--- config.mk ---
export PLATFORM = asap7
export DESIGN_NAME = burst_addr_sequencer
export DESIGN_NICKNAME = d
export VERILOG_FILES = /design/src/rtl/burst_seq_pkg.sv /design/src/rtl/burst_addr_sequencer.sv
export SDC_FILE = /design/constraint.sdc
export NUM_CORES = 1
export LEC_CHECK = 0
export BUFFER_PORTS_ARGS = -buffer_cell BUFx2_ASAP7_75t_R
export CORE_UTILIZATION = 25
export CORNER = WC
export CTS_CLUSTER_SIZE = 40
export DETAILED_ROUTE_END_ITERATION = 12
export HOLD_SLACK_MARGIN = 5.0
export PLACE_DENSITY = 0.44
export SLEW_MARGIN = 20
export SYNTH_ARGS = -nofsm -noshare
export SYNTH_HDL_FRONTEND = slang
export SYNTH_SLANG_ARGS = --single-unit
export TNS_END_PERCENT = 1
--- constraint.sdc ---
# times in ps, capacitances in fF
create_clock -name clk -period 540 [get_ports clk]
set_input_delay 54 -clock clk [delete_from_list [all_inputs] [get_ports clk]]
set_output_delay 54 -clock clk [all_outputs]
set_load 2 [all_outputs]
--- src/rtl/burst_seq_pkg.sv ---
// burst_seq_pkg: shared state encoding for the burst address sequencer.
package burst_seq_pkg;
    typedef enum logic [1:0] {IDLE, RUN, GAP} burst_state_t;
endpackage

--- src/rtl/burst_addr_sequencer.sv ---
// burst_addr_sequencer: issues one incrementing address per beat of a burst and
// inserts a one-cycle bubble before non-first beats that land on a quadrant boundary.
module burst_addr_sequencer
    import burst_seq_pkg::*;
#(
    parameter int N     = 16,
    parameter int LEN_W = 8
) (
    input  logic             clk,
    input  logic             rstN,
    input  logic             cmd_valid,
    output logic             cmd_ready,
    input  logic [N-1:0]     cmd_start,
    input  logic [LEN_W-1:0] cmd_len,
    input  logic             cmd_split_en,
    input  logic             abort,
    output logic [N-1:0]     address,
    output logic             addr_valid,
    input  logic             addr_ready,
    input  logic             boundary_flag,
    output logic             seg_first,
    output logic             last,
    output logic             busy,
    output logic             done
);
    burst_state_t     state_q, state_d;
    logic [N-1:0]     addr_q, addr_d;
    logic [LEN_W-1:0] beats_q, beats_d;
    logic             split_q, split_d, first_q, first_d, done_q, done_d;
    logic             bubble, hs;

    always_comb begin
        bubble     = state_q == RUN && split_q && boundary_flag && !first_q;
        addr_valid = (state_q == RUN && !bubble) || state_q == GAP;
        seg_first  = addr_valid && (state_q == GAP || first_q);
        last       = state_q != IDLE && beats_q == '0;
        busy       = state_q != IDLE;
        done       = done_q;
        cmd_ready  = state_q == IDLE && !abort;
        address    = addr_q;
        hs         = addr_valid && addr_ready;
    end

    always_comb begin
        state_d = state_q;
        addr_d  = addr_q;
        beats_d = beats_q;
        split_d = split_q;
        first_d = first_q;
        done_d  = 1'b0;
        if (state_q == IDLE) begin
            if (cmd_valid && cmd_ready) begin
                state_d = RUN;
                addr_d  = cmd_start;
                beats_d = cmd_len;
                split_d = cmd_split_en;
                first_d = 1'b1;
            end
        end else if (abort) begin
            state_d = IDLE;
        end else if (bubble) begin
            state_d = GAP;
        end else if (hs) begin
            if (last) begin
                state_d = IDLE;
                done_d  = 1'b1;
            end else begin
                state_d = RUN;
                addr_d  = addr_q + 1'b1;
                beats_d = beats_q - 1'b1;
                first_d = 1'b0;
            end
        end
    end

    always_ff @(posedge clk or negedge rstN) begin
        if (!rstN) begin
            state_q <= IDLE;
            addr_q  <= '0;
            beats_q <= '0;
            split_q <= 1'b0;
            first_q <= 1'b0;
            done_q  <= 1'b0;
        end else begin
            state_q <= state_d;
            addr_q  <= addr_d;
            beats_q <= beats_d;
            split_q <= split_d;
            first_q <= first_d;
            done_q  <= done_d;
        end
    end
endmodule

==> summary.md, run 1 <==
| Metric | Value |
|---|---|
| Syn avg cell area | 0.1243 um2 |
| Total GRT Usage | 5.691% |
| Tot Pwr | 0.0003482 W |
| Clk buf depth | 2 |
| Post-route ant nets | 0 |
| # setup viols final | 0 |
| DR WL/cell | 1.918 um |
| Final min period | 515.7 ps |
| Data required, critical path | 486 ps |
| Worst Clk Skew | 4.693 ps |
| PD cells | 9158 nW/um2 |
| Clock Pin Slew Worst Setup and Hold Paths | 30 ps |
| CTS H-Tree Depth | 2 |
| Switch Pwr | 0.0001389 W |
| Synthesis Warnings | 1 |
| Number of global-route vias before repair | 2503 |
| Synthesized instance count | 243 |
| Clk pwr share | 12.8% |
| Input/output buffers | 52 |
| CTS tree | built |
| Fin crit share | 95.50% |
| Actual slew at the worst max-slew pin | 201.3 ps |
| Core Area | 118.4 um2 |
| Leakage | 353.9 nW |
| Antenna cells | 0 |
| Yosys top cell by area | DFFASRHQNx1 |
| Sw frac | 39.87% |
| Die ar. | 168.7 um2 |
| CP endpoint kind | output pin |
| Fmax | 1939 MHz |
| # nets final | 353 |
| Sequential Power Share | 30.2% |
| Routed length on M2 | 304 um |
| Pre-CTS WS | 59.87 ps |
| First-pass GRT wire length | 1.212 mm |
| Ranking of synthesized cells by area | DFFASRHQNx1, OR3x1, AO22x2 |
| Number of CTS-inserted buffers | 5 |
| Comb power frac | 57.0% |
| Max Slew Vio Count | 0 |
| Setup ws final | 24.27 ps |
| Top sig layer | M5 |
| Dpl cell area | 36.76 um2 |
| DR pass1 iterations | 4 |
| RSZ-0062 raised after global routing | no |
| Post-DP HPWL | 556.2 um |
| CP Data Arrival Time | 462 ps |
| Die width | 12.99 um |
| Crit Path Max Fanout | 29 |
| Layout Area Growth over Synthesis | 25.93% |
| Overall via count from detail_route | 2617 |
| Cell variety after synth | 26 |
| Yosys top cell area share | 36.41% |
| Worst vdd ir | 3.099 mV |
| Layout cell share with drive strength beyond 1 | 37.15% |
| GRT Residual Overflow | 0 |
| DR DRC count | 0 |
| Crit Path Category | flip-flop to output pin |
| Clock Latency Late Sink | 78 ps |
| M4 routed wirelength | 66 um |
| Min-Delay Path Class | primary input to flip-flop |
| M3 WL | 375 um |
| CP Launch Type | flip-flop |
| Die height | 12.99 um |
| Total routed wirelength | 773 um |
| Vias per cell | 6.494 |
| Largest net degree at the start of global routing | 30 |
| Row count | 40 |
| CTS Root Cell | BUFx4 |
| # fillers | 588 |
| Clock net sink count | 29 |
| Rel. slew slack | 37.08% |
| Register area share after synthesis | 36.41% |
| # IOs | 53 |
| DR iter-0 viols | 63 |
| Final core occ | 32.12% |
| Status | complete, no violations |
| Internal Power | 0.0002090 W |
| Setup_tns | 0 ps |
| Initial Util | 25.50% |
| Synthesized area | 30.20 um2 |
| Fin. Hold Viols | 0 |
| Max Cap Viol | 0 |
| RD Place Congestion | 0.4996 |
| Design Area, Final | 38.02 um2 |
| #FFs+latches synth | 29 |
## state kept, by name, indices dropped and copies added (netlist names)
signal and count:
done 1, first_q 1, split_q 1, beats_q 8, state_q 2, address 16
## what timing repair did
action / in CTS / in global routing
hold buffers: 1 / 1
endpoints found under the setup margin: 1 / 1
setup buffers: 0 / 1
resized for setup: 2 / 2
endpoints found under the hold margin: 1 / 1
## power by group through the flow
stage | Sequential (W) | Combinational (W) | Clock [W]
detailed placement | 0.000106 | 0.000199 | 0
global route | 0.000107 | 0.000210 | 0.0000481
CTS | 0.000105 | 0.000199 | 0.0000460
global placement | 0.000107 | 0.000199 | 0
floorplan | 0.000103 | 0.000165 | 0
finish | 0.000105 | 0.000199 | 0.0000447
## cells by family after synthesis
group / after synthesis / share of synthesized area (%)
buffers and inverters: 63 / 11.73
and+or+nand+nor: 81 / 24.48
DFF: 29 / 36.41
other: 1 / 0.1449
AOI/OAI and AO/OA: 69 / 27.23
## worst max-delay path, stage by stage (launching register included)
cell,delay (ps)
DFFASRHQNx1,112
AND2x4,45
INVx2,15
AND4x1,56
AND3x1,53
BUFx6f,52
BUFx2,45
## cell usage after synthesis
cell type    count
AND2x2          11
AND2x4           1
AND3x1           9
AND4x1           5
AO21x1          11
AO22x1           2
AO22x2          14
AO32x1          13
AOI21x1          1
AOI22x1          5
BUFx2           14
BUFx3            6
BUFx6f           1
DFFASRHQNx1     29
INVx1           41
INVx2            1
NOR2x1           7
OA211x2          4
OA21x2          12
OAI21x1          4
OAI22x1          3
OR2x2            4
OR3x1           33
OR4x1           10
OR5x1            1
TIEHIx1          1
## per-layer routing
layer | vias up | track usage [%]
M1 | 991 | -
M2 | 1435 | 12.89
M3 | 157 | 11.42
M4 | 34 | 1.914
M5 | 0 | 1.582
M6 | 0 | 0
M7 | - | 0
## final cells by class
type                       count  area, um2  area share, %
multi-input combinational    150      15.62          41.07
sequential                    29      10.99          28.91
timing repair buffer          65      4.972          13.08
tap                           80      2.333          6.135
inverter                      42      1.852          4.870
tie                           29      1.268          3.336
clock buffer                   8     0.9914          2.607
## through the flow
stage / hold WS, ps / cells
global placement: 84.78 / 392
global route: 5.430 / 403
detailed placement: 83.53 / 392
finish: 7.181 / 403
CTS: 6.608 / 401
floorplan: 25.75 / 271
## layout by cell type, fill, tap and decap left out, types with 4 or more instances in the layout
| cell | synthesis | routed |
|---|---|---|
| AOI22x1 | 5 | 5 |
| OA211x2 | 4 | 4 |
| INVx1 | 41 | 41 |
| DFFASRHQNx1 | 29 | 29 |
| OR3x1 | 33 | 33 |
| AO22x2 | 14 | 14 |
| OR2x2 | 4 | 4 |
| OAI21x1 | 4 | 4 |
| OR4x1 | 10 | 10 |
| TIEHIx1 | 1 | 29 |
| AO32x1 | 13 | 13 |
| NOR2x1 | 7 | 7 |
| AND2x2 | 11 | 11 |
| BUFx2 | 14 | 62 |
| AND3x1 | 9 | 9 |
| AO21x1 | 11 | 11 |
| AND4x1 | 5 | 5 |
| BUFx4 | 0 | 5 |
| OA21x2 | 12 | 12 |
## worst paths after layout
check | from | endpoint | slack, ps | cells past startpoint
hold reg to reg | first_q | first_q | 90 | 1
max in group asynchronous | rstN | beats_q[5] | 485 | 1
setup / recovery | state_q[1] | last | 24 | 6
min in group asynchronous | rstN | address[3] | 9 | 1
setup reg to reg | state_q[0] | beats_q[0] | 51 | 7
hold / removal | addr_ready | done | 7 | 2
Power figures use the tool's default switching activity.
==> run 2, diff against run 1 <==
- ABC_AREA: default -> 1
- MAX_ROUTING_LAYER: default -> M5
- PLACE_DENSITY: 0.44 -> 0.43
==> run 2 against run 1 <==
Critical path depth grew 2. Via count shrank 2.2%. Setup slack gained 2.6 ps. Worst hold slack gained 5.7 ps. First-iteration DRC count shrank 40%. Synthesized area grew 13%. Count of clock-buffer cells in the layout shrank 1. Synthesized cell count grew 14%. Fmax grew 0.50%. Register-to-register slack lost 24 ps. Sequential share of layout area shrank 2.8 points. Sequential cell count is the same.
==> summary.md, run 2 <==
| Metric | Value |
|---|---|
| Status | complete, no violations |
| First-pass GRT wire length | 1.260 mm |
| Max Slew Vio Count | 0 |
| Post-DP HPWL | 601.1 um |
| Die width | 13.68 um |
| RSZ-0062 raised after global routing | no |
| Most numerous cell in the Yosys netlist | NAND2x1 |
| Input/output buffers | 52 |
| Pre-CTS WS | 52.23 ps |
| Overall via count from detail_route | 2560 |
| Yosys top cell area share | 32.22% |
| Cell variety after synth | 24 |
| Layout cell share with drive strength beyond 1 | 25.00% |
| Syn avg cell area | 0.1232 um2 |
| Crit Path Category | flip-flop to flip-flop |
| Hold Buf Count CTS | 0 |
| Min-Delay Path Class | primary input to async pin |
| Worst Clk Skew | 4.182 ps |
| Clk buf depth | 2 |
| Setup_tns | 0 ps |
| Number of global-route vias before repair | 2477 |
| Synth cell count leaders | NAND2x1, INVx1, NOR2x1 |
| Antenna cells | 0 |
| CP endpoint kind | flip-flop |
| Dpl cell area | 41.31 um2 |
| Most common cell after layout, fill and taps aside | BUFx2 |
| Tot Pwr | 0.0003979 W |
| DR WL/cell | 1.786 um |
| PD cells | 9467 nW/um2 |
| CTS Root Cell | BUFx4 |
| CTS H-Tree Depth | 2 |
| Fin. Hold Viols | 0 |
| CP Data Arrival Time | 563 ps |
| Actual slew at the worst max-slew pin | 211.1 ps |
| Max reg flops | 16 |
| Synthesized area | 34.12 um2 |
| Row count | 42 |
| Setup ws final | 26.83 ps |
| Commonest non-fill, non-tap cells in the layout | BUFx2, NAND2x1, INVx1, NOR2x1, OAI21x1 |
| Max Cap Viol | 0 |
| Vias per cell | 5.766 |
| # nets final | 391 |
| CP Launch Type | flip-flop |
| Core Area | 131.7 um2 |
| Clock Pin Slew Worst Setup and Hold Paths | 30 ps |
| Rel. slew slack | 34.02% |
| DR iter-0 viols | 38 |
| Clock net sink count | 29 |
| Die ar. | 187.2 um2 |
| DR DRC count | 0 |
| CTS tree | built |
| Total GRT Usage | 6.830% |
| Largest net degree at the start of global routing | 30 |
| Number of CTS-inserted buffers | 5 |
| Ranking of synthesized cells by area | DFFASRHQNx1, NAND2x1, OAI21x1 |
| Worst vdd ir | 1.781 mV |
| Async S/R FF share, synth | 100.0% |
| Post-route ant nets | 0 |
| Layout Area Growth over Synthesis | 23.21% |
| DR pass1 iterations | 4 |
| GRT Residual Overflow | 0 |
| Fmax | 1949 MHz |
| Yosys top cell by area | DFFASRHQNx1 |
| Die height | 13.68 um |
| Clock Latency Late Sink | 78 ps |
| # IOs | 53 |
| Post-CTS Setup Bufs | 0 |
| Crit Path Max Fanout | 16 |
| #FFs+latches synth | 29 |
| Leakage | 372.5 nW |
| Hold WS | 12.88 ps |
| Final min period | 513.2 ps |
| Synthesis Warnings | 1 |
| Synthesized instance count | 277 |
| Total routed wirelength | 793 um |
| Design Area, Final | 42.03 um2 |
| Prevailing post-synth register cell | DFFASRHQNx1 |
| RD Place Congestion | 0.5455 |
| Data required, critical path | 590 ps |
| Initial Util | 25.91% |
| Fin crit share | 95.03% |
| Register area share after synthesis | 32.22% |
| # setup viols final | 0 |
[run 2: changes by cell type after synthesis, sizes merged, moves of 6 or more]
cell / before / now
XOR2: 0 / 8
AO22: 16 / 0
AND3: 9 / 18
NOR2: 7 / 38
OR3: 33 / 1
OR4: 10 / 0
OAI21: 4 / 33
AOI21: 1 / 21
NAND2: 0 / 48
INV: 42 / 36
OA21: 12 / 3
AO32: 13 / 0
BUF: 21 / 11
[run 2: metrics by stage]
step	cells	utilization (%)
floorplan	305	-
global placement	438	31.37
detailed placement	438	31.37
CTS	445	31.98
global route	444	31.93
finish	444	31.93
[run 2: cell families (layout without fill, tap and decap cells)]
family          Yosys count  count (layout)  synth area share (%)
simple gates            118             118                 32.22
compound gates           73              73                 23.63
buf+inv                  47             102                 7.564
flops                    29              29                 32.22
xor+xnor                  9               9                 4.231
other cells               1              29                0.1282
[run 2: critical path, stage by stage (launching register included)]
cell and delay, ps:
DFFASRHQNx1 121, NAND2x2 77, NOR2x2 44, NAND2x2 29, OAI21x1 39, NAND2x2 66, BUFx6f 61, OAI21x1 23
NAND2x1 18
[run 2: area by class of cell]
| type | instances | area, um2 |
|---|---|---|
| multi-input cells | 200 | 20.50 |
| clock buffers | 7 | 0.7582 |
| well taps | 84 | 2.449 |
| repair buffers | 59 | 4.491 |
| tie cells | 29 | 1.268 |
| fillers | 699 | 89.62 |
| inverters | 36 | 1.575 |
| flip-flops and latches | 29 | 10.99 |
[run 2: what timing repair did]
| item | in CTS | in global routing |
|---|---|---|
| endpoints found under the hold margin | 0 | 0 |
| resized for setup | 2 | 0 |
| gates cloned | 0 | 0 |
| pin swaps | 0 | 0 |
| endpoints found under the setup margin | 1 | 1 |
[run 2: per-layer routing]
| layer | up-vias | share of wire [%] | routed length [um] | GRT usage [%] |
|---|---|---|---|---|
| M6 | 0 | 0 | 0 | - |
| M4 | 27 | 5.7 | 45 | 1.518 |
| M3 | 101 | 45 | 354 | 9.835 |
| M5 | 0 | 2.8 | 22 | 1.453 |
| M1 | 1018 | - | - | - |
| M7 | - | 0 | 0 | - |
| M2 | 1414 | 47 | 370 | 12.82 |
[run 2: final timing paths]
kind	start	end	slack, ps	cells after the start
setup reg to reg	state_q[0]	address[11]	27	8
max in group asynchronous	rstN	address[6]	481	1
setup / recovery	state_q[0]	address[11]	27	8
hold reg to reg	address[2]	address[2]	90	1
min in group clk	cmd_valid	split_q	21	3
hold / removal	rstN	beats_q[1]	13	1
[run 2: where the power goes]
group / switching, W / internal (W) / leakage (nW)
combinational: 0.000148 / 0.000102 / 293
clock: 0.0000178 / 0.0000193 / 12.5
sequential: 0.0000289 / 0.0000820 / 67.2
total: 0.000194 / 0.000203 / 373
==> run 3, diff against run 2 <==
- GPL_TIMING_DRIVEN: default -> 0
==> run 3 against run 2 <==
Final cell count up 1.1%. Sequential power about the same. Non-clock buffer count up 4. Die area unchanged. Via count up 0.66%. Sequential cell count unchanged. Count of clock-buffer cells in the layout up 1. Largest power group unchanged. Highest routed layer unchanged.
==> summary.md, run 3 (same netlist as run 2, synthesis figures left out) <==
| Metric | Value |
|---|---|
| Crit Path Category | flip-flop to flip-flop |
| GRT Residual Overflow | 0 |
| # nets final | 395 |
| Crit Path Max Fanout | 10 |
| Post-DP HPWL | 636.3 um |
| CTS H-Tree Depth | 2 |
| Die height | 13.68 um |
| Worst vdd ir | 1.603 mV |
| Status | complete, no violations |
| Fin crit share | 93.00% |
| Total routed wirelength | 832 um |
| Post-CTS Setup Bufs | 0 |
| First-pass GRT wire length | 1.304 mm |
| Number of CTS-inserted buffers | 5 |
| Post-route ant nets | 0 |
| Dpl cell area | 41.58 um2 |
| Setup ws final | 37.78 ps |
| Clock Pin Slew Worst Setup and Hold Paths | 31 ps |
| RSZ-0062 raised after global routing | no |
| Largest stage delay on the critical path | 111 ps |
| Most common cell after layout, fill and taps aside | BUFx2 |
| Fmax | 1991 MHz |
| Hold Buf Count CTS | 0 |
| Rel. slew slack | 31.76% |
| Fin. Hold Viols | 0 |
| Largest net degree at the start of global routing | 30 |
| Number of global-route vias before repair | 2493 |
| Initial Util | 25.91% |
| Clock Latency Late Sink | 78 ps |
| Layout cell share with drive strength beyond 1 | 26.03% |
| Worst R2R Path Depth | 9 |
| CP endpoint kind | flip-flop |
| Pre-CTS WS | 36.37 ps |
| Layout Area Growth over Synthesis | 24.02% |
| Max Cap Viol | 0 |
| # setup viols final | 0 |
| Worst Clk Skew | 3.576 ps |
| Worst R2R Setup Slack | 38 ps |
| Max reg flops | 16 |
| Input/output buffers | 52 |
| Clock net sink count | 29 |
| # fillers | 731 |
| CP startpoint | state_q[0] |
| Vias per cell | 5.739 |
| Data required, critical path | 588 ps |
| Total GRT Usage | 7.174% |
| Clk buf depth | 2 |
| Max Slew Vio Count | 0 |
| DR DRC count | 0 |
| CP max stage cell | DFFASRHQNx1 |
| Die width | 13.68 um |
| Overall via count from detail_route | 2577 |
| Hold WS | 12.83 ps |
| Die ar. | 187.2 um2 |
| Row count | 42 |
| Final core occ | 32.14% |
| Leakage | 376.6 nW |
| Buf+Inv Stages, Crit Path | 3 |
| Top delay family on crit path | buffers and inverters |
| Cell depth of the worst setup path | 9 |
| DR WL/cell | 1.853 um |
| DR pass1 iterations | 4 |
| Reg-to-Reg Start | state_q[0] |
| CTS Root Cell | BUFx4 |
| DR iter-0 viols | 60 |
| Final min period | 502.2 ps |
| CP Launch Type | flip-flop |
| CP Data Arrival Time | 550 ps |
| RD Place Congestion | 0.5485 |
| CTS tree | built |
| # IOs | 53 |
| PD cells | 9485 nW/um2 |
| Actual slew at the worst max-slew pin | 218.4 ps |
| Crit-path most repeated cell | OAI21x1 |
| Critical R2R Capture | address[4] |
| Cells along the critical path | BUFx3, NOR2x1, INVx1, OAI21x1, OAI21x1, NAND2x2, BUFx3, NAND2x1, OAI21x1 |
| Cts repair resizes | 0 |
| Setup_tns | 0 ps |
| Design Area, Final | 42.31 um2 |
| Antenna cells | 0 |
| Core Area | 131.7 um2 |
| Min-Delay Path Class | primary input to async pin |
| Commonest non-fill, non-tap cells in the layout | BUFx2, NAND2x1, INVx1, NOR2x1, OAI21x1 |
[run 3: changes by cell type in the layout (fill, tap and decap cells not counted)]
cell,delta
BUFx2,+3
BUFx6f,-1
BUFx8,-1
BUFx4f,+1
BUFx3,+3
[run 3: per-layer routing]
layer	wire length, um	vias to the layer above	track usage [%]
M7	0	-	-
M6	0	0	-
M5	20	0	1.388
M4	52	26	2.059
M3	372	99	10.19
M2	386	1425	13.33
M1	-	1027	-
[run 3: cell type report]
| type | count | area (um2) | area share, % |
|---|---|---|---|
| multi-input cells | 200 | 20.50 | 48.45 |
| flip-flops and latches | 29 | 10.99 | 25.98 |
| repair buffers | 52 | 3.791 | 8.959 |
| well taps | 84 | 2.449 | 5.789 |
| inverters | 36 | 1.575 | 3.722 |
| tie cells | 29 | 1.268 | 2.998 |
| plain buffers | 11 | 1.006 | 2.378 |
| clock buffers | 8 | 0.7290 | 1.723 |
[run 3: worst max path at each step]
stage | end | slack [ps]
after global placement | address[4] | 38
after global routing | address[4] | 9
after detailed placement | address[4] | 36
after CTS | address[4] | 35
final | address[4] | 38
after floorplan | address[3] | 83
[run 3: worst register-to-register path, stage by stage (launching register included)]
cell and delay, ps:
DFFASRHQNx1 111, BUFx3 54, NOR2x1 40, INVx1 36
OAI21x1 32, OAI21x1 35, NAND2x2 54, BUFx3 66
NAND2x1 29, OAI21x1 14
[run 3: stage by stage]
| stage | power [W] | cells |
|---|---|---|
| after floorplan | 0.0003189 | 305 |
| after global placement | 0.0003706 | 441 |
| after detailed placement | 0.0003707 | 441 |
| after CTS | 0.0004065 | 449 |
| after global routing | 0.0004230 | 449 |
| final | 0.0004013 | 449 |
[run 3: power breakdown]
part	internal (W)	total, W	switching [W]
logic	0.000104	0.000256	0.000151
clock network	0.0000173	0.0000356	0.0000183
registers	0.0000820	0.000110	0.0000278
total	0.000203	0.000401	0.000198
